**src/rtl/tomasulo_cdb_sched_if.sv**
```systemverilog
// Request/grant and reservation-broadcast bundle between the reservation
// stations (master) and the CDB slot scheduler (slave).
interface tomasulo_cdb_sched_if #(
  parameter int unsigned REQ_N = 4,
  parameter int unsigned SCH_W = 8
);
  localparam int unsigned LW = (SCH_W > 1) ? $clog2(SCH_W) : 1;
  localparam int unsigned IW = (REQ_N > 1) ? $clog2(REQ_N) : 1;

  logic [REQ_N-1:0]         req;
  logic [REQ_N-1:0][LW-1:0] lat;
  logic                     flush;
  logic [REQ_N-1:0]         gnt;
  logic [SCH_W-1:0]         sch_r;
  logic                     cdb_own_vld;
  logic [IW-1:0]            cdb_own_id;
  logic                     err_r;

  modport master (
    output req, lat, flush,
    input  gnt, sch_r, cdb_own_vld, cdb_own_id, err_r
  );

  modport slave (
    input  req, lat, flush,
    output gnt, sch_r, cdb_own_vld, cdb_own_id, err_r
  );
endinterface

```
**src/rtl/tomasulo_cdb_sched.sv**
```systemverilog
// CDB slot scheduler: reservation stations book the common data bus L cycles
// ahead; a round-robin arbiter issues at most one booking per cycle into a
// shifting reservation vector with a parallel owner pipeline.
module tomasulo_cdb_sched #(
  parameter int unsigned REQ_N = 4,
  parameter int unsigned SCH_W = 8
) (
  input  logic                 clk,
  input  logic                 rst_n,
  tomasulo_cdb_sched_if.slave  bus
);
  localparam int unsigned LW = (SCH_W > 1) ? $clog2(SCH_W) : 1;
  localparam int unsigned IW = (REQ_N > 1) ? $clog2(REQ_N) : 1;

  logic [SCH_W-1:0]         sch_q, sch_d;
  logic [SCH_W-1:0][IW-1:0] own_q, own_d;
  logic [IW-1:0]            rr_ptr_q, rr_ptr_d;
  logic                     err_q, err_d;

  logic [REQ_N-1:0] legal;
  logic [REQ_N-1:0] elig;
  logic [REQ_N-1:0] gnt;
  logic             win_vld;
  logic [IW-1:0]    win_id;
  logic [LW-1:0]    win_lat;
  logic [IW-1:0]    idx;

  // Per-requester latency legality and eligibility (slot lat[i] must be free).
  always_comb begin
    legal = '0;
    elig  = '0;
    for (int unsigned i = 0; i < REQ_N; i++) begin
      legal[i] = (bus.lat[i] != '0) && (32'(bus.lat[i]) < SCH_W);
      elig[i]  = rst_n && bus.req[i] && legal[i] && !bus.flush
                 && !sch_q[bus.lat[i]];
    end
  end

  // Round-robin pick: first eligible requester at or after rr_ptr_q.
  always_comb begin
    win_vld = 1'b0;
    win_id  = '0;
    idx     = '0;
    gnt     = '0;
    for (int unsigned j = 0; j < REQ_N; j++) begin
      idx = IW'((32'(rr_ptr_q) + j) % REQ_N);
      if (!win_vld && elig[idx]) begin
        win_vld = 1'b1;
        win_id  = idx;
      end
    end
    if (win_vld) gnt[win_id] = 1'b1;
    win_lat = bus.lat[win_id];
  end

  // Next state: shift schedule and owners, book the winner's slot, track errors.
  always_comb begin
    sch_d    = {1'b0, sch_q[SCH_W-1:1]};
    own_d    = {{IW{1'b0}}, own_q[SCH_W-1:1]};
    rr_ptr_d = rr_ptr_q;
    err_d    = err_q | (|(bus.req & ~legal));
    if (bus.flush) begin
      sch_d = '0;
      own_d = '0;
    end else if (win_vld) begin
      // Booking lands one below L because the vector shifts in the same edge.
      sch_d[win_lat - LW'(1)] = 1'b1;
      own_d[win_lat - LW'(1)] = win_id;
      rr_ptr_d = IW'((32'(win_id) + 1) % REQ_N);
    end
  end

  // State registers with asynchronous active-low reset.
  always_ff @(posedge clk or negedge rst_n) begin
    if (!rst_n) begin
      sch_q    <= '0;
      own_q    <= '0;
      rr_ptr_q <= '0;
      err_q    <= 1'b0;
    end else begin
      sch_q    <= sch_d;
      own_q    <= own_d;
      rr_ptr_q <= rr_ptr_d;
      err_q    <= err_d;
    end
  end

  assign bus.gnt         = gnt;
  assign bus.sch_r       = sch_q;
  assign bus.cdb_own_vld = sch_q[0];
  assign bus.cdb_own_id  = own_q[0];
  assign bus.err_r       = err_q;
endmodule

```
**src/flat_wrapper.sv**
```systemverilog
// flat-port wrapper written by rule: the top's interface ports become plain ports
module tomasulo_cdb_sched_flat 
#(
  parameter int unsigned REQ_N = 4,
  parameter int unsigned SCH_W = 8
)
  (clk, rst_n, bus_req, bus_lat, bus_flush, bus_gnt, bus_sch_r, bus_cdb_own_vld, bus_cdb_own_id, bus_err_r);
  tomasulo_cdb_sched_if #(.REQ_N(REQ_N), .SCH_W(SCH_W)) bus_i ();
  input  logic clk;
  input  logic rst_n;
  input wire logic [$bits(bus_i.req)-1:0] bus_req;
  input wire logic [$bits(bus_i.lat)-1:0] bus_lat;
  input wire logic [$bits(bus_i.flush)-1:0] bus_flush;
  output wire logic [$bits(bus_i.gnt)-1:0] bus_gnt;
  output wire logic [$bits(bus_i.sch_r)-1:0] bus_sch_r;
  output wire logic [$bits(bus_i.cdb_own_vld)-1:0] bus_cdb_own_vld;
  output wire logic [$bits(bus_i.cdb_own_id)-1:0] bus_cdb_own_id;
  output wire logic [$bits(bus_i.err_r)-1:0] bus_err_r;
  assign bus_i.req = bus_req;
  assign bus_i.lat = bus_lat;
  assign bus_i.flush = bus_flush;
  assign bus_gnt = bus_i.gnt;
  assign bus_sch_r = bus_i.sch_r;
  assign bus_cdb_own_vld = bus_i.cdb_own_vld;
  assign bus_cdb_own_id = bus_i.cdb_own_id;
  assign bus_err_r = bus_i.err_r;
  tomasulo_cdb_sched #(.REQ_N(REQ_N), .SCH_W(SCH_W)) u_core (.clk(clk), .rst_n(rst_n), .bus(bus_i));
endmodule
```
**config.mk**
```make
export PLATFORM = ihp-sg13g2
export DESIGN_NAME = tomasulo_cdb_sched_flat
export DESIGN_NICKNAME = d
export VERILOG_FILES = /design/src/rtl/tomasulo_cdb_sched_if.sv /design/src/rtl/tomasulo_cdb_sched.sv /design/src/flat_wrapper.sv
export SDC_FILE = /design/constraint.sdc
export NUM_CORES = 1
export LEC_CHECK = 0
export ABC_AREA = 1
export BUFFER_PORTS_ARGS = -buffer_cell sg13g2_buf_2
export CORE_MARGIN = 17
export CORE_UTILIZATION = 45
export CTS_BUF_LIST = sg13g2_buf_8
export DETAILED_ROUTE_END_ITERATION = 8
export PLACE_DENSITY_LB_ADDON = 0.15
export SKIP_CTS_REPAIR_TIMING = 1
export SYNTH_ARGS = -nofsm -noshare
export SYNTH_HDL_FRONTEND = slang
export SYNTH_SLANG_ARGS = --single-unit
```
**constraint.sdc**
```tcl
create_clock -name clk -period 2.22 [get_ports clk]
set_input_delay 0.555 -clock clk [delete_from_list [all_inputs] [get_ports clk]]
set_output_delay 0.555 -clock clk [all_outputs]
set_load 0.03 [all_outputs]
```
**ihp-sg13g2_excerpts/config.mk**
```make
# Excerpt of ihp-sg13g2/config.mk
# A value set with ?= is a default, which the design's own settings replace.
export DONT_USE_CELLS += \
sg13g2_lgcp_1 \
sg13g2_sighold \
sg13g2_slgcp_1 \
sg13g2_dfrbp_2
export MIN_ROUTING_LAYER    ?= Metal2
export MAX_ROUTING_LAYER    ?= Metal5
```
**ihp-sg13g2_excerpts/tech.lef**
```lef
# Excerpt of ihp-sg13g2/lef/sg13g2_tech.lef
LAYER Metal2
  TYPE ROUTING ;
  DIRECTION VERTICAL ;
  PITCH 0.48 ;
  WIDTH 0.20 ;
END Metal2
LAYER Metal3
  TYPE ROUTING ;
  DIRECTION HORIZONTAL ;
  PITCH 0.42 ;
  WIDTH 0.20 ;
END Metal3
LAYER Metal4
  TYPE ROUTING ;
  DIRECTION VERTICAL ;
  PITCH 0.48 ;
  WIDTH 0.20 ;
END Metal4
LAYER Metal5
  TYPE ROUTING ;
  DIRECTION HORIZONTAL ;
  PITCH 0.42 ;
  WIDTH 0.20 ;
END Metal5
# Excerpt of ihp-sg13g2/lef/sg13g2_stdcell.lef
SITE CoreSite
  CLASS CORE ;
  SIZE 0.48 BY 3.78 ;
END CoreSite
```
**ihp-sg13g2_excerpts/setRC.tcl**
```tcl
# Excerpt of ihp-sg13g2/setRC.tcl
# kohm/um and pF/um, for estimates until the routed wires are extracted.
set_layer_rc -layer Metal2 -resistance 2.53519E-03 -capacitance 1.69121E-04
set_layer_rc -layer Metal3 -resistance 1.54329E-03 -capacitance 1.82832E-04
set_layer_rc -layer Metal4 -resistance 6.31424E-04 -capacitance 1.66454E-04
set_layer_rc -layer Metal5 -resistance 6.84051E-04 -capacitance 8.57431E-05
set_wire_rc -signal -resistance 2.07259E-03 -capacitance 1.73072E-04
set_wire_rc -clock -resistance 2.48603E-03 -capacitance 1.44812E-04
```
**ihp-sg13g2_excerpts/cells.lib**
```liberty
/* An excerpt, not the whole library; the values are those that the flow read. Cells: for some kinds
   of gate, the type with the most instances after synthesis of the first run. Some cells of the
   worst setup path after layout of the first run are included. Delay tables are given for some arcs
   of that path. The other tables are samples, cut to their first index points. Other cells,
   attributes and tables are omitted. */
/* ihp-sg13g2/lib/sg13g2_stdcell_typ_1p20V_25C.lib */
library (sg13g2_stdcell_typ_1p20V_25C) {
  delay_model : table_lookup;
  capacitive_load_unit (1,pf);
  leakage_power_unit : "1pW";
  time_unit : "1ns";
  voltage_unit : "1V";
  nom_temperature : 25;
  nom_voltage : 1.2;
  operating_conditions (sg13g2_stdcell_typ_1p20V_25C) {
    process : 1;
    temperature : 25;
    voltage : 1.2;
  }
  power_lut_template (POWER_7x7ds1) {
    variable_1 : input_transition_time;
    variable_2 : total_output_net_capacitance;
  }
  lu_table_template (TIMING_DELAY_7x7ds1) {
    variable_1 : input_net_transition;
    variable_2 : total_output_net_capacitance;
  }
  power_lut_template (passive_POWER_7x1ds1) {
    variable_1 : input_transition_time;
  }
  cell (sg13g2_a21oi_1) {
    area : 9.072;
    cell_leakage_power : 114.477;
    pin (Y) {
      direction : "output";
      function : "!((A1*A2)+B1)";
      max_capacitance : 0.3;
    }
    pin (A1) {
      direction : "input";
      capacitance : 0.00301392;
      rise_capacitance : 0.00298592;
      fall_capacitance : 0.00304192;
    }
    pin (A2) {
      direction : "input";
      capacitance : 0.00304949;
      rise_capacitance : 0.00309582;
      fall_capacitance : 0.00300316;
    }
    pin (B1) {
      direction : "input";
      capacitance : 0.00287829;
      rise_capacitance : 0.0029488;
      fall_capacitance : 0.00280779;
    }
  }
  cell (sg13g2_buf_8) {
    area : 23.5872;
    pin (X) {
      direction : "output";
      function : "A";
      max_capacitance : 2.4;
      timing () {
        related_pin : "A";
        timing_sense : positive_unate;
        timing_type : combinational;
        cell_rise (TIMING_DELAY_7x7ds1) {
          index_1 ("0.0186, 0.0966, 0.174, 0.3294, 0.6408, 1.263, 2.5074");
          index_2 ("0.001, 0.1872, 0.312, 0.5184, 0.864, 1.44, 2.4");
          values ( \
            "0.0558704, 0.128711, 0.172578, 0.244419, 0.365035, 0.565099, 0.898737", \
            "0.0936785, 0.167695, 0.211413, 0.283443, 0.403843, 0.604508, 0.938082", \
            "0.118276, 0.194256, 0.23788, 0.309986, 0.430223, 0.630608, 0.964049", \
            "0.153844, 0.234287, 0.277558, 0.348997, 0.468887, 0.668695, 1.00243", \
            "0.202884, 0.292883, 0.335451, 0.406911, 0.526009, 0.725633, 1.05896", \
            "0.269509, 0.377137, 0.419155, 0.489546, 0.608051, 0.806617, 1.13888", \
            "0.359444, 0.487487, 0.536873, 0.606497, 0.725066, 0.923544, 1.25452" \
          );
        }
      }
    }
    pin (A) {
      direction : "input";
      capacitance : 0.00856578;
      rise_capacitance : 0.00870885;
      fall_capacitance : 0.00842272;
    }
  }
  cell (sg13g2_dfrbpq_1) {
    area : 48.9888;
    cell_leakage_power : 510.516;
    pin (Q) {
      direction : "output";
      function : "IQ";
      max_capacitance : 0.3;
    }
    pin (CLK) {
      direction : "input";
      capacitance : 0.00276968;
      rise_capacitance : 0.00296935;
      fall_capacitance : 0.00253673;
      internal_power () {
        rise_power (passive_POWER_7x1ds1) {
          index_1 ("0.0186, 0.0966");
          values ( \
            "0.0110468, 0.0106605" \
          );
        }
      }
    }
    pin (D) {
      direction : "input";
      capacitance : 0.00141962;
      rise_capacitance : 0.00140953;
      fall_capacitance : 0.00142972;
    }
    pin (RESET_B) {
      direction : "input";
      capacitance : 0.00508666;
      rise_capacitance : 0.00509659;
      fall_capacitance : 0.00507838;
    }
    ff (IQ,IQN) {
      clear : "RESET_B'";
      clocked_on : "CLK";
      next_state : "D";
    }
  }
  cell (sg13g2_inv_1) {
    area : 5.4432;
    cell_leakage_power : 63.0032;
    pin (Y) {
      direction : "output";
      function : "!(A)";
      max_capacitance : 0.3;
    }
    pin (A) {
      direction : "input";
      capacitance : 0.00286745;
      rise_capacitance : 0.0029192;
      fall_capacitance : 0.00281571;
    }
  }
  cell (sg13g2_nand2_1) {
    area : 7.2576;
    cell_leakage_power : 81.2456;
    pin (Y) {
      direction : "output";
      function : "!(A*B)";
      max_capacitance : 0.3;
      internal_power () {
        related_pin : "B";
        rise_power (POWER_7x7ds1) {
          index_1 ("0.0186, 0.0966");
          index_2 ("0.001, 0.0234, 0.039");
          values ( \
            "0.00191815, 0.00206323, 0.00203896", \
            "0.00176814, 0.00192937, 0.00193448" \
          );
        }
      }
    }
    pin (A) {
      direction : "input";
      capacitance : 0.00288593;
      rise_capacitance : 0.00292764;
      fall_capacitance : 0.00284422;
    }
    pin (B) {
      direction : "input";
      capacitance : 0.00297812;
      rise_capacitance : 0.00309603;
      fall_capacitance : 0.0028602;
    }
  }
  cell (sg13g2_nand3_1) {
    area : 9.072;
    pin (Y) {
      direction : "output";
      function : "!(A*B*C)";
      max_capacitance : 0.3;
      timing () {
        related_pin : "C";
        timing_sense : negative_unate;
        timing_type : combinational;
        cell_rise (TIMING_DELAY_7x7ds1) {
          index_1 ("0.0186, 0.0966, 0.174, 0.3294, 0.6408, 1.263, 2.5074");
          index_2 ("0.001, 0.0234, 0.039, 0.0648, 0.108, 0.18, 0.3");
          values ( \
            "0.0313866, 0.0958941, 0.139441, 0.211636, 0.330721, 0.53022, 0.861751", \
            "0.0617536, 0.139592, 0.184045, 0.255866, 0.375537, 0.575159, 0.906614", \
            "0.0792797, 0.175198, 0.224006, 0.298042, 0.417999, 0.617091, 0.948859", \
            "0.102656, 0.231595, 0.291776, 0.376799, 0.503878, 0.705288, 1.03718", \
            "0.132787, 0.314283, 0.394878, 0.504831, 0.656829, 0.876483, 1.21634", \
            "0.167397, 0.421963, 0.536974, 0.685804, 0.887002, 1.15827, 1.54223", \
            "0.202573, 0.555001, 0.719473, 0.935239, 1.21367, 1.58174, 2.07117" \
          );
        }
      }
    }
    pin (A) {
      direction : "input";
      capacitance : 0.00287977;
      rise_capacitance : 0.00291574;
      fall_capacitance : 0.0028438;
    }
    pin (B) {
      direction : "input";
      capacitance : 0.00300949;
      rise_capacitance : 0.00311491;
      fall_capacitance : 0.00290407;
    }
    pin (C) {
      direction : "input";
      capacitance : 0.00297917;
      rise_capacitance : 0.00310025;
      fall_capacitance : 0.00285809;
    }
  }
  cell (sg13g2_nor2_1) {
    area : 7.2576;
    cell_leakage_power : 82.9235;
    pin (Y) {
      direction : "output";
      function : "!(A+B)";
      max_capacitance : 0.3;
    }
    pin (A) {
      direction : "input";
      capacitance : 0.00304068;
      rise_capacitance : 0.00301218;
      fall_capacitance : 0.00306918;
    }
    pin (B) {
      direction : "input";
      capacitance : 0.00291906;
      rise_capacitance : 0.00299277;
      fall_capacitance : 0.00284534;
    }
  }
  cell (sg13g2_nor2_2) {
    area : 10.8864;
    pin (Y) {
      direction : "output";
      function : "!(A+B)";
      max_capacitance : 0.3;
      timing () {
        related_pin : "B";
        timing_sense : negative_unate;
        timing_type : combinational;
        cell_fall (TIMING_DELAY_7x7ds1) {
          index_1 ("0.0186, 0.0966, 0.174, 0.3294, 0.6408, 1.263, 2.5074");
          index_2 ("0.001, 0.0234, 0.039, 0.0648, 0.108, 0.18, 0.3");
          values ( \
            "0.0197571, 0.0476104, 0.0650549, 0.0937577, 0.141823, 0.221673, 0.354802", \
            "0.0386333, 0.0870498, 0.10944, 0.141944, 0.191559, 0.271936, 0.405015", \
            "0.0485818, 0.112864, 0.141504, 0.180362, 0.23623, 0.320312, 0.454285", \
            "0.060578, 0.150354, 0.188545, 0.239802, 0.308881, 0.40617, 0.549165", \
            "0.0757694, 0.202549, 0.257308, 0.327136, 0.420615, 0.5438, 0.714947", \
            "0.0931214, 0.270547, 0.349765, 0.451501, 0.580804, 0.751288, 0.973879", \
            "0.108972, 0.352664, 0.46555, 0.612956, 0.803258, 1.04346, 1.35258" \
          );
        }
      }
    }
    pin (A) {
      direction : "input";
      capacitance : 0.00580332;
      rise_capacitance : 0.0057576;
      fall_capacitance : 0.00584904;
    }
    pin (B) {
      direction : "input";
      capacitance : 0.00560432;
      rise_capacitance : 0.00575112;
      fall_capacitance : 0.00545751;
    }
  }
}
```
* Word-level counts from Yosys, hierarchy flattened *
Index checks and enable logic that the tools add are counted.

word-level totals
  register bits after elaboration = 27
  output and inout port bits = 16
  word-level logic and storage cells = 106

cells by class
  reduce and logical (&&, ||, !) cells = 35
  muxes and demuxes = 38
  bitwise gates (word level) = 5
  add/subtract/negate cells = 5
  $lt $le $gt $ge = 12

operators with widths
  kind                                                  count
  2-to-1 mux 16 bit                                     2
  logical AND 1 bit                                     21
  < comparator 3 x 4 -> 1 bit (second input constant)   5
  bitwise mux 16 bit                                    1
  2-to-1 mux 8 bit                                      2
  < comparator 2 x 3 -> 1 bit (second input constant)   5
  2-to-1 mux 1 bit                                      14
  binary-select mux 1 bit (select 3 bit)                4
  nonzero test 3 bit                                    4
  2-to-1 mux 2 bit                                      5
  binary-select mux 1 bit (select 2 bit)                4
  logical NOT 1 bit                                     8
  OR 7 x 8 -> 8 bit                                     1
  binary-select mux 3 bit (select 2 bit)                1
  demux 2 bit (select 3 bit)                            1
  adder 2 x 1 -> 2 bit (second input constant)          2
  adder 2 bit (second input constant)                   2
  AND 4 bit                                             1
  2-to-1 mux 4 bit                                      1
  NOT 4 bit                                             1
  OR reduction 4 bit                                    1
  demux 1 bit (select 3 bit)                            1
  >= comparator 3 x 1 -> 1 bit (second input constant)  1
  2-to-1 mux 3 bit                                      1
  other kinds (6)                                       6

* Depth between registers and ports, before layout *
Gate-level depths: netlist of the first run.

  depth in word-level cells = 26
  gate-level depth with buffers = 23

* Worst setup path after synthesis of the first run *
No wires, ideal clock.

  path kind = in2out
  start = input port bus_flush
  end = output port bus_gnt[0]
  stages = 15
  arrival time = 1,646 ps
  setup slack = 19 ps
  path through = buf_8 > inv_8 > nand3_1 > a21oi_2 > nand2_2 > nand2_2 > nand2_2 > nand2_2 > nand2_2 > nand2_1 > nand3_1 > nand2_2 > buf_4 > nand2_1 > nor2_1

between the ends
  word-level cells in the longest chain between the ends = 20

RTL lines
  item                                                                                                      line                      RTL
  from (decl)                                                                                               flat_wrapper.sv:13        input wire logic [$bits(bus_i.flush)-1:0] bus_flush;
  logical NOT 1 bit *                                                                                       tomasulo_cdb_sched.sv:34  elig[i] = rst_n && bus.req[i] && legal[i] && !bus.flush
  logical AND 1 bit                                                                                         tomasulo_cdb_sched.sv:34
  logical AND 1 bit                                                                                         tomasulo_cdb_sched.sv:35  && !sch_q[bus.lat[i]];
  binary-select mux 1 bit (select 2 bit)                                                                    tomasulo_cdb_sched.sv:47  if (!win_vld && elig[idx]) begin
  2-to-1 mux 1 bit (implied by the code)                                                                    tomasulo_cdb_sched.sv:47
  2-to-1 mux 1 bit                                                                                          tomasulo_cdb_sched.sv:47
  logical NOT 1 bit                                                                                         tomasulo_cdb_sched.sv:47
  logical AND 1 bit                                                                                         tomasulo_cdb_sched.sv:47
  (+4 left out)                                                                                             -
  logical NOT 1 bit                                                                                         tomasulo_cdb_sched.sv:47
  logical AND 1 bit                                                                                         tomasulo_cdb_sched.sv:47
  2-to-1 mux 2 bit                                                                                          tomasulo_cdb_sched.sv:47
  < comparator 2 x 3 -> 1 bit (implied by the code) / >= comparator 2 x 1 -> 1 bit (equally long branches)  tomasulo_cdb_sched.sv:52  if (win_vld) gnt[win_id] = 1'b1;
  logical AND 1 bit (implied by the code)                                                                   tomasulo_cdb_sched.sv:52
  2-to-1 mux 1 bit (implied by the code)                                                                    tomasulo_cdb_sched.sv:52
  demux 1 bit (select 2 bit)                                                                                tomasulo_cdb_sched.sv:52
  2-to-1 mux 4 bit *                                                                                        tomasulo_cdb_sched.sv:52
  to (decl)                                                                                                 flat_wrapper.sv:14        output wire logic [$bits(bus_i.gnt)-1:0] bus_gnt;

Mark *: on every way between the ends. The rest lies on a longest branch, timed or not. The select of a mux whose other input is x is not followed.

* Worst setup path after layout of the first run *
  start = input port bus_lat[10]
  end = output port bus_gnt[0]

between the ends
  word-level cells in the longest chain between the ends = 21

RTL lines
  item                                                                                                      line                                                RTL
  from (decl)                                                                                               flat_wrapper.sv:12                                  input wire logic [$bits(bus_i.lat)-1:0] bus_lat;
  binary-select mux 1 bit (select 3 bit) / nonzero test 3 bit (equally long branches)                       tomasulo_cdb_sched.sv:35, tomasulo_cdb_sched.sv:33
  2-to-1 mux 1 bit (implied by the code) / logical AND 1 bit (equally long branches)                        tomasulo_cdb_sched.sv:35, tomasulo_cdb_sched.sv:34
  logical NOT 1 bit / logical AND 1 bit (equally long branches)                                             tomasulo_cdb_sched.sv:35, tomasulo_cdb_sched.sv:34
  logical AND 1 bit *                                                                                       tomasulo_cdb_sched.sv:35
  binary-select mux 1 bit (select 2 bit)                                                                    tomasulo_cdb_sched.sv:47
  2-to-1 mux 1 bit (implied by the code)                                                                    tomasulo_cdb_sched.sv:47
  2-to-1 mux 1 bit                                                                                          tomasulo_cdb_sched.sv:47
  logical NOT 1 bit                                                                                         tomasulo_cdb_sched.sv:47
  (+5 left out)                                                                                             -
  logical NOT 1 bit                                                                                         tomasulo_cdb_sched.sv:47
  logical AND 1 bit                                                                                         tomasulo_cdb_sched.sv:47
  2-to-1 mux 2 bit                                                                                          tomasulo_cdb_sched.sv:47
  < comparator 2 x 3 -> 1 bit (implied by the code) / >= comparator 2 x 1 -> 1 bit (equally long branches)  tomasulo_cdb_sched.sv:52
  logical AND 1 bit (implied by the code)                                                                   tomasulo_cdb_sched.sv:52
  2-to-1 mux 1 bit (implied by the code)                                                                    tomasulo_cdb_sched.sv:52
  demux 1 bit (select 2 bit)                                                                                tomasulo_cdb_sched.sv:52
  2-to-1 mux 4 bit *                                                                                        tomasulo_cdb_sched.sv:52

Marks and branches as above.

* Use of the excerpt's cells after synthesis of the first run *
cells by type
  cell type         count  total area (um^2)
  nand2_1           70     508.0
  nand3_1           42     381.0
  nor2_1            38     275.8
  dfrbpq_1          24     1,175.7
  inv_1             19     103.4
  a21oi_1           12     108.9
  nor2_2            6      65.3
  buf_8             1      23.6
  other types (19)  63     653.2
  all cells         275    3,295.0

* Worst setup path after layout of the first run, arc by arc *
Loads are pin plus wire capacitance. Wire resistance can move a delay away from a plain table lookup.

start of the path
  path kind = in2out
  input arrival = 0.5550 ns

arc by arc
  cell type  pins    transitions   input wire delay (ns)  slew at the input (ns)  fanout  load capacitance (pF)  arc delay (ns)
  buf_4      A to X  rise to rise  0.0001                 0.0002                  5       0.0295                 0.0840
  nor2_2     B to Y  rise to fall  0.0004                 0.0440                  2       0.0069                 0.0350
  nand2_1    A to Y  fall to rise  0.0000                 0.0226                  1       0.0072                 0.0418
  nand3_1    B to Y  rise to fall  0.0001                 0.0498                  3       0.0107                 0.1236
  nand3_1    C to Y  fall to rise  0.0001                 0.1145                  2       0.0098                 0.0981
  buf_1      A to X  rise to rise  0.0002                 0.0732                  1       0.0078                 0.0931
  nand2_2    B to Y  rise to fall  0.0001                 0.0421                  3       0.0166                 0.0759
  nor2_2     B to Y  fall to rise  0.0001                 0.0684                  2       0.0138                 0.0879
  nor2_2     B to Y  rise to fall  0.0002                 0.0788                  1       0.0063                 0.0446
  nand2_2    B to Y  fall to rise  0.0000                 0.0278                  1       0.0070                 0.0363
  nand3_1    B to Y  rise to fall  0.0001                 0.0335                  1       0.0086                 0.1044
  nand2_2    B to Y  fall to rise  0.0001                 0.1003                  6       0.0287                 0.1010
  buf_2      A to X  rise to rise  0.0002                 0.0816                  1       0.0070                 0.0956
  nand2_2    A to Y  rise to fall  0.0000                 0.0286                  2       0.0097                 0.0500
  nor2_2     A to Y  fall to rise  0.0001                 0.0444                  1       0.0102                 0.0755
  buf_8      A to X  rise to rise  0.0001                 0.0594                  1       0.0332                 0.0881

at the end point
  arrival time = 1.7927 ns
  required time = 1.6650 ns
  setup slack = -0.1277 ns

==> results.md, run 1 <==
- The warning count from the yosys run is 1.
- The count of input and output buffers is 33.
- Subtracting the final worst setup slack from the clock period gives 2350 ps.
- The maximum clock rate is 426 MHz.
- In the routed layout, each cell is associated on average with a via count of 5.29.
- Cells with a size suffix above 1 make up 33.9% of the layout.
- The most common library cell in the layout ignoring fill and taps is sg13g2_buf_1.
- In this run the critical register-to-register path is captured at u_core.bus.sch_r[5].
- The clock slew seen by the registers of the worst setup and hold paths is 30 ps.
- The overall die height is 120 µm.
- In this run the power density over the cells is 598 nW/µm².
- Row generation in the floorplan step produced 22 rows.
- For the final database, setup skew stands at 3.53 ps.
- In the global route stage, overall resource usage came out at 7.20%.
- The flip-flop and latch count after synthesis is 24.
- The number of pins with negative max-slew slack in the final report is 0.
- The number of antenna diodes in the final layout is 0.
- For flop-to-flop paths, the worst setup slack is 140 ps.
- The CTS sink count is 24.
- The first global-routing pass estimated 11.7 mm of wire.
- The total negative slack is -935 ps.
- The number of cells on the worst hold path is 2.
- The top-level I/O count is 35.
- The via count of the first global-routing pass is 1972.
- The initial antenna violation count came to 0.
- The checks that failed: setup timing.
- The final total power is 2.78 mW.
- The max-fanout violation count was 0.
- The final critical-path setup slack is -128 ps.
- The net count of the mapped netlist is 294.
- The hold path startpoint is u_core.own_q[8].
- The type of the worst setup path is input pin to primary output.
- The analysis attributes to cell leakage a power of 180 nW.
- Setup repair after global routing could not meet its margin everywhere.
- Cells fill 65.7% of the core in the end.
- The effective utilization at floorplan is 46.6%.
- The library cells used most frequently in the layout, excluding fill and tap cells, are 68 x sg13g2_buf_1, 50 x sg13g2_nand2_1, 42 x sg13g2_nand3_1, 32 x sg13g2_nand2_2, 32 x sg13g2_buf_2.
- The total vias in the final route is 2048.
- The net count of the finished layout is 408.
- TritonCTS built the clock tree.
- The die covers 14300 µm².
- Entering global routing, the biggest net connects 9 pins.
- Data on the critical path is required at its endpoint by 1660 ps.
- The number of cells on the worst reg-to-reg path is 20.
- The first detailed-routing pass ran for 4 iterations.
- The largest fanout on the critical path is 6.
- The count of endpoints failing hold in the final timing report is 0.
- The region available for standard cell placement spans 7070 µm².
- At the pin with the least slew margin, the transition time is 205 ps.
- The number of buffers created by CTS is 5.
- The mean post-synth cell area is 12.0 µm².
- STA puts the critical path data arrival time at 1790 ps.
- The number of well taps is 0.
- Global routing finished with a remaining overflow of 0.
- The worst hold path endpoint is u_core.own_q[6].
- The netlist uses 27 different library cells.
- The maximum VDD drop is 14400 µV.
- Summing every instance area after synthesis gives 3290 µm².
- The startpoint identified for the worst register-to-register timing path is u_core.bus.sch_r[4].
- The final layout contains routed wiring with a total length of 7.58 mm.
- The fraction of the cycle the final worst path needs is 106%.
- Compared with the post-synthesis result, the final layout area differs by 40.9%.
- The total setup violations reported at the end of the flow is 18.
- In the routed design, unresolved DRC markers number 0.
- The average wire per standard cell is 19.6 µm.
- The number of H-tree levels is 2.
- Clock tree synthesis selected as its root buffer the cell sg13g2_buf_8.
- The sequential-to-total area share from yosys stat is 35.7%.
- The floorplan step set the die width to 120 µm.
- Detailed placement finished with a half-perimeter wire length of 6.08 mm.
- The detail route stage leaves a number of antenna-violating nets equal to 0.
- In this run the tightest slew margin relative to its limit is 91.8%.
- The flow ran to the end, but the final reports show violations.
- The gate count after technology mapping is 275.
- The critical path capture point type is a primary output.
- At the end of routability-driven placement, the weighted congestion stood at 0.474.
- For this block, the initial DRC count from the detailed router was 92.
- Clock latency on the worst-skew pair, taken at its later pin, is 140 ps.
- The largest buffer count on any clock path is 2.
- The path class of the tightest hold or removal check is flop to flop.
- The number of max-capacitance violations reported is 0.
- The worst setup path is launched from an input pin.
==> final cells by class <==
class / count / area, µm²
Timing Repair Buffer: 116 / 1130
Inverter: 26 / 201
Clock buffer: 5 / 118
Fill cell: 398 / 2420
Multi-Input combinational cell: 215 / 2010
Tie cell: 1 / 7.26
Sequential cell: 24 / 1180
==> cell families after synthesis <==
family	after synthesis	synth area share, %
compound gates	19	5.73
other cells	1	0.220
simple gates	195	49.6
buf+inv	35	8.31
xor+xnor	1	0.441
flops	24	35.7
==> worst max path at each step <==
stage                           start          endpoint  slack [ps]  cells past startpoint
after floorplan             bus_flush        bus_gnt[0]          20                     15
after global placement    bus_lat[11]  u_core.own_q[10]        -150                     20
after detailed placement   bus_lat[2]  u_core.own_q[10]        -210                     23
after CTS                 bus_lat[11]        bus_gnt[2]        -170                     14
after global routing      bus_lat[10]        bus_gnt[0]        -240                     16
final                     bus_lat[10]        bus_gnt[0]        -130                     16
==> sequential cells by signal, indices dropped and copies added (netlist names) <==
register,cells
u_core.bus.cdb_own_id,2
u_core.bus.err_r,1
u_core.own_q,12
u_core.rr_ptr_q,2
u_core.bus.sch_r,7
==> power by group <==
part	internal, mW	switching, mW
Sequential	0.765	0.0530
Clock	0.166	0.0996
Combinational	0.741	0.951
==> stage by stage <==
stage | hold slack [ps] | setup WS [ps] | instances | cell area, µm²
floorplan | 269 | 19.1 | 275 | 3290
finish | 293 | -128 | 387 | 4640
detailed placement | 288 | -209 | 366 | 4000
global placement | 276 | -147 | 366 | 4000
global route | 306 | -240 | 387 | 4640
CTS | 299 | -166 | 371 | 4120
==> routing by layer <==
metal	track usage (%)	wire length (µm)	vias to the layer above
Metal1	-	-	1125
Metal2	19.5	4390	895
Metal3	10.4	3070	28
Metal4	0	120	0
Metal5	0	0	-
==> Yosys cell counts (all sizes together) <==
cell type | n | area (µm²)
nand2 | 82 | 639
nor2 | 44 | 341
nand3 | 42 | 381
inv | 26 | 169
dfrbpq | 24 | 1180
a21oi | 15 | 152
nor2b | 10 | 98.0
buf | 9 | 105
nand4 | 6 | 65.3
nor3 | 5 | 52.6
nand2b | 4 | 36.3
o21ai | 4 | 36.3
and2 | 1 | 9.07
and3 | 1 | 12.7
tielo | 1 | 7.26
xnor2 | 1 | 14.5
==> critical path, stage by stage <==
cell and delay [ps]:
sg13g2_buf_4 80, sg13g2_nor2_2 40, sg13g2_nand2_1 40, sg13g2_nand3_1 120
sg13g2_nand3_1 100, sg13g2_buf_1 90, sg13g2_nand2_2 80, sg13g2_nor2_2 90
sg13g2_nor2_2 40, sg13g2_nand2_2 40, sg13g2_nand3_1 100, sg13g2_nand2_2 100
sg13g2_buf_2 100, sg13g2_nand2_2 50, sg13g2_nor2_2 80, sg13g2_buf_8 90
(Power assumes the default switching activity.)
==> run 2: changes to the inputs <==
--- a/config.mk
+++ b/config.mk
@@ -7,10 +7,12 @@
 export LEC_CHECK = 0
 export ABC_AREA = 1
 export BUFFER_PORTS_ARGS = -buffer_cell sg13g2_buf_2
+export CAP_MARGIN = 0
 export CORE_MARGIN = 17
 export CORE_UTILIZATION = 45
 export CTS_BUF_LIST = sg13g2_buf_8
 export DETAILED_ROUTE_END_ITERATION = 8
+export MAX_ROUTING_LAYER = Metal4
 export PLACE_DENSITY_LB_ADDON = 0.15
 export SKIP_CTS_REPAIR_TIMING = 1
 export SYNTH_ARGS = -nofsm -noshare
==> results.md, run 2 (synthesized netlist as in run 1, its figures left out) <==
- The site row count is 22.
- Counting cells, the worst reg-to-reg path comes to 20.
- The count of input and output buffers is 33.
- Measured against its own limit, the worst slew margin works out to 91.8%.
- The clock drives 24 sinks.
- The maximum VDD drop is 7310 µV.
- STA puts the critical path data arrival time at 1790 ps.
- After filler insertion, the fill cell instance count of the layout stands at 397.
- The register with the most flip-flops in the layout has 12 of them.
- The root buffer cell chosen for the clock tree is sg13g2_buf_8.
- The post-route minimum period is 2350 ps.
- Max-cap violations in this run came to 0.
- The congestion estimate from routability-driven global placement came to 0.584.
- Power spread over the standard cell area amounts to 597 nW/µm².
- The slew of the pin with the lowest slew margin is 206 ps.
- After detailed routing, the average wire length per cell comes to 19.7 µm.
- In this run, the number of DRC markers left after iteration 0 of detailed routing was 88.
- The fraction of final layout cells with drive strength greater than 1 is 34.4%.
- The detail-routed via count per cell is 5.30.
- The worst register-to-register path ends at u_core.bus.sch_r[5].
- The total setup violations reported at the end of the flow is 19.
- The post-detailed-placement cell area is 4000 µm².
- The later pin in the worst-skew pair is clocked with a latency of 140 ps.
- The startpoint identified for the worst register-to-register timing path is u_core.bus.sch_r[4].
- The final reports fail on setup timing.
- The repair_antennas step left the layout with diodes totalling 0.
- The via count of the first global-routing pass is 1987.
- For this design the top-level I/O count stands at 35.
- The required time of the critical path is 1660 ps.
- The residual antenna-violating net count after detailed routing is 0.
- In the global route stage, overall resource usage came out at 10.0%.
- The number of cells on the worst hold path is 2.
- The effective utilization at floorplan is 46.6%.
- The HPWL reported at the end of detailed placement is 6.08 mm.
- Setup slack on the critical path of the routed design comes to -128 ps.
- The flow ran to the end, but the final reports show violations.
- The largest buffer count on any clock path is 2.
- The max-fanout violation count is 0.
- The largest fanout on the critical path is 6.
- The number of well taps is 0.
- The fraction of the cycle the final worst path needs is 106%.
- The die is 120 µm tall.
- The critical path in this run is classified as input pin to primary output.
- The first global-routing pass estimated 11.7 mm of wire.
- The register bank with the most flops is u_core.own_q.
- The count of endpoints failing hold in the final timing report is 0.
- In the routed design, unresolved DRC markers number 0.
- The initial antenna violation count is 0.
- TritonCTS built the clock tree.
- The total vias in the final route is 2052.
- In this run switching power makes up 39.7% of total power.
- Clock-pin slew was measured on the worst setup and hold paths at 30 ps.
- The area overhead of the layout relative to synthesis is 41.4%.
- The clock arrives with 3.45 ps of skew.
- The floorplan step set the die width to 120 µm.
- The final wirelength is 7.63 mm.
- The most common library cell in the layout ignoring fill and taps is sg13g2_buf_1.
- Across all register-to-register paths, the minimum setup slack is 130 ps.
- In this run the number of H-tree levels came out at 2.
- The worst setup path is launched from an input pin.
- The maximum clock rate is 426 MHz.
- The number of buffers created by CTS is 5.
- The number of pins with negative max-slew slack in the final report is 0.
- The worst setup path is captured at a primary output.
- The clock network power share is 9.6%.
- The reported net switching power is 1.10 mW.
- The core footprint is 7070 µm².
- The library cells used most frequently in the layout, excluding fill and tap cells, are 67 x sg13g2_buf_1, 51 x sg13g2_nand2_1, 42 x sg13g2_nand3_1, 33 x sg13g2_buf_2, 31 x sg13g2_nand2_2.
- The cell area after layout is 4660 µm².
- The remaining global-route overflow is 0.
- The relative contribution of sequential cells to total power is 29.4%.
- The hold path startpoint is u_core.own_q[13].
- The die covers 14300 µm².
- Setup repair after global routing could not meet its margin everywhere.
- The internal power of the cells is 1.68 mW.
- The reported leakage power is 179 nW.
- The net count of the finished layout is 408.
- For hold timing, the worst endpoint is u_core.own_q[11].
- The final design utilization is 65.9%.
- Per report_power, the combinational group accounts for 61.0% of the total.
- In this run the worst hold path is classified as flop to flop.
- The number of search-and-repair iterations in the first detailed-routing pass is 4.
- The pin count of the biggest net entering global routing is 9.
run 2: power groups by stage:
stage	Sequential [mW]	Combinational, mW	Clock (mW)
6_report	0.819	1.70	0.266
5_1_grt	0.830	1.85	0.287
4_1_cts	0.816	1.36	0.271
3_5_place_dp	0.822	1.35	0
3_3_place_gp	0.821	1.34	0
2_1_floorplan	0.842	0.818	0
run 2: worst max-delay path by stage:
stage | startpoint | end | slack, ps | cells past startpoint
finish | bus_lat[11] | bus_gnt[0] | -130 | 15
CTS | bus_lat[11] | bus_gnt[2] | -170 | 14
detailed placement | bus_lat[2] | u_core.own_q[10] | -210 | 23
floorplan | bus_flush | bus_gnt[0] | 20 | 15
global route | bus_lat[10] | bus_gnt[0] | -240 | 16
global placement | bus_lat[11] | u_core.own_q[10] | -150 | 20
run 2: metrics by stage:
step                power (mW)  worst slack, ps  instances  setup TNS [ps]  hold slack, ps
floorplan                 1.66             19.1        275               0             269
global placement          2.16             -147        366           -2530             276
detailed placement        2.18             -209        366           -3740             288
CTS                       2.45             -166        371            -998             299
global route              2.97             -240        387           -4550             305
finish                    2.78             -128        387            -936             288
run 2: cell type report:
type | count | area (µm²) | share of cell area, %
Multi-Input combinational cell | 215 | 2010 | 43.2
Timing Repair Buffer | 116 | 1140 | 24.5
Sequential cell | 24 | 1180 | 25.2
Inverter | 26 | 201 | 4.32
Tie cell | 1 | 7.26 | 0.156
Clock buffer | 5 | 118 | 2.53
run 2: worst max-delay path, cell delays in order:
cell,delay (ps)
sg13g2_buf_16,60
sg13g2_o21ai_1,90
sg13g2_nand3_1,130
sg13g2_nand3_1,100
sg13g2_buf_1,90
sg13g2_nand2_2,80
sg13g2_nor2_2,90
sg13g2_nor2_2,40
sg13g2_nand2_2,40
sg13g2_nand3_1,100
sg13g2_nand2_2,100
sg13g2_buf_2,100
sg13g2_nand2_2,50
sg13g2_nor2_2,80
sg13g2_buf_8,90
run 2: routing by layer:
| layer | global-route usage, % | wire, µm | part of all wire, % |
|---|---|---|---|
| Metal2 | 19.4 | 4340 | 57 |
| Metal3 | 10.5 | 3070 | 40 |
| Metal4 | 0 | 219 | 2.9 |
| Metal5 | - | 0 | 0 |
==> run 3: changes to the inputs <==
==> constraint.sdc (replaced) <==
create_clock -name clk -period 2.45 [get_ports clk]
set_input_delay 0.6125 -clock clk [delete_from_list [all_inputs] [get_ports clk]]
set_output_delay 0.6125 -clock clk [all_outputs]
set_load 0.03 [all_outputs]
==> results.md, run 3 (synthesized netlist as in run 1, its figures left out) <==
- The reg-to-reg critical path endpoint is u_core.bus.sch_r[2].
- During tapcell insertion the tool placed 0 well taps.
- The total setup violations reported at the end of the flow is 0.
- The clock slew seen by the registers of the worst setup and hold paths is 30 ps.
- The detail-routed via count per cell is 5.63.
- The repair_antennas step left the layout with diodes totalling 0.
- The worst hold path passes through 2 cells.
- In this run, CTS created clock tree buffers numbering 5.
- In this run, placement finished with an instance count of 337.
- The clock root buffer master is sg13g2_buf_8.
- The global-route wire length before repair is 11.5 mm.
- Summed over all layers, the global routing overflow is 0.
- The worst setup path is of the input pin to primary output kind.
- The area of the die is 14300 µm².
- Measured in cells, the most critical reg-to-reg path has a length of 21.
- After global routing, the most crowded layer is Metal2.
- For this run, the top clock speed supported by timing is 411 MHz.
- The Metal4 wire length is 390 µm.
- The width of the die is 120 µm.
- The pre-antenna-repair detailed-routing pass consisted of 4 iterations.
- The flow ran to the end, and the final reports show no timing, DRC or antenna violations.
- The reported leakage power is 189 nW.
- The flip-flop count of the largest register after layout is 12.
- The hold path startpoint is u_core.own_q[9].
- Setup repair after global routing could not meet its margin everywhere.
- STA classifies the critical path endpoint as a primary output.
- In this run the worst hold path is classified as flop to flop.
- The region available for standard cell placement spans 7070 µm².
- Global routing consumed, on the Metal4 layer, 0% of the routing resources.
- The total global routing track utilization is 9.90%.
- The largest fanout on the critical path is 6.
- The fraction of the cycle the final worst path needs is 99.3%.
- For the worst setup path, the data arrival time is 1820 ps.
- The via count of the first global-routing pass is 1983.
- The power per cell area is 537 nW/µm².
- The residual antenna-violating net count after detailed routing is 0.
- The worst path meets setup with 18.2 ps of slack.
- The count of cells in the finished layout, fillers not included, comes to 372.
- The initial antenna violation count is 0.
- The top cell types in the final layout, fill and taps aside, are 57 x sg13g2_buf_1, 48 x sg13g2_nand2_1, 42 x sg13g2_nand3_1, 34 x sg13g2_nand2_2.
- The worst hold path terminates at u_core.own_q[7].
- The slew of the pin with the lowest slew margin is 217 ps.
- The number of pins with negative max-slew slack in the final report came to 0.
- The number of max-capacitance violations reported is 0.
- The routed layout has 2093 vias.
- For this run, global-route usage on Metal3 was measured as 11.0%.
- The worst setup path is launched from an input pin.
- The post-route clock skew is 4.32 ps.
- The area overhead of the layout relative to synthesis is 38.0%.
- The final weighted congestion in routability-driven placement is 0.582.
- TritonCTS built the clock tree.
- After detailed routing, the Metal3 layer carries 3.08 mm of wire.
- In this run the tool buffered the top-level ports with 33 buffer cells.
- For this configuration, the core starts out at a cell density of 46.6%.
- The count of endpoints failing hold in the final timing report is 0.
- The sum of routed wire segments on Metal2 is 4.25 mm.
- The worst path in the final design needs a cycle of 2430 ps, including I/O delays and setup.
- The initial DRC count is 94.
- The worst-case IR drop observed on VDD is 5850 µV.
- In this run the number of H-tree levels came out at 2.
- In this run the core area contains 22 standard-cell rows.
- The fraction of final layout cells with drive strength greater than 1 is 32.8%.
- The CTS sink count is 24.
- The die is 120 µm tall.
- In this run the count of I/O pins placed on the die edge is 35.
- In the routed design, unresolved DRC markers number 0.
- The largest buffer count on any clock path is 2.
- At the later pin of the worst-skew pair, clock insertion delay measures 140 ps.
- The HPWL reported at the end of detailed placement is 5.75 mm.
- The final total power is 2.44 mW.
- The worst hold slack is 283 ps.
- The max-fanout violation count is 0.
- Dividing the detail-routed wire length by the instance count gives 20.8 µm.
- Prior to clock tree synthesis, the placed netlist has a worst setup slack of -28.0 ps.
- The pin count of the biggest net entering global routing is 9.
- The most common library cell in the layout ignoring fill and taps is sg13g2_buf_1.
- Summed over all layers, the routed wires come to 7.72 mm.
- Global routing consumed, on the Metal2 layer, 18.4% of the routing resources.
- The setup slack on the worst flop-to-flop path is 310 ps.
- More flip-flops sit in one register than any other, and that register is u_core.own_q.
- For this run, the post-layout net count is 393.
- The launch point of the worst reg-to-reg path is u_core.bus.sch_r[1].
- The required time of the critical path is 1840 ps.
- The relative slew slack is 91.3%.
- The number of filler cells placed in the layout is 381.
-- run 3: changes by cell type in the layout (fill, tap and decap cells not counted), sizes merged --
cell and change:
buf -15
-- run 3: routing by layer --
metal	up-vias	part of all wire, %
Metal1	1100	-
Metal2	935	55
Metal3	58	40
Metal4	0	5.1
Metal5	-	0
-- run 3: area by class of cell --
cell class | instances | area, µm² | area share (%)
clock buffers | 5 | 118 | 2.59
flip-flops and latches | 24 | 1180 | 25.9
tie cells | 1 | 7.26 | 0.160
multi-input cells | 215 | 1990 | 43.7
repair buffers | 101 | 1050 | 23.1
inverters | 26 | 209 | 4.59
-- run 3: worst max-delay path by stage --
stage	startpoint	to	slack, ps	cells past startpoint
floorplan	bus_flush	bus_gnt[0]	130	15
global placement	bus_lat[11]	u_core.bus.sch_r[5]	-40	19
detailed placement	bus_lat[11]	u_core.bus.sch_r[5]	-30	19
CTS	bus_lat[11]	bus_gnt[1]	-20	14
global route	bus_lat[9]	u_core.own_q[10]	-90	21
finish	bus_lat[10]	bus_gnt[2]	20	15
-- run 3: where the power goes --
part           internal (mW)  switching (mW)
Combinational          0.616           0.840
Clock                  0.150          0.0954
Sequential             0.693          0.0481
Total                   1.46           0.983
-- run 3: worst max-delay path, stage by stage --
cell	delay, ps
sg13g2_buf_2	90
sg13g2_nor3_2	100
sg13g2_nor2b_1	60
sg13g2_a21oi_2	100
sg13g2_buf_1	90
sg13g2_nand3_1	110
sg13g2_nand3_1	90
sg13g2_nand2_2	70
sg13g2_nand2_2	40
sg13g2_nand3_1	80
sg13g2_nand2_2	100
sg13g2_buf_1	100
sg13g2_nand2_2	50
sg13g2_inv_2	40
sg13g2_buf_8	80
-- run 3: stage by stage --
stage	utilization [%]	cell area [µm²]	setup TNS, ps
2_1_floorplan	-	3290	0
3_3_place_gp	53.5	3780	-134
3_5_place_dp	53.5	3780	-179
4_1_cts	55.2	3900	-21.9
5_1_grt	64.4	4550	-1230
6_report	64.4	4550	0
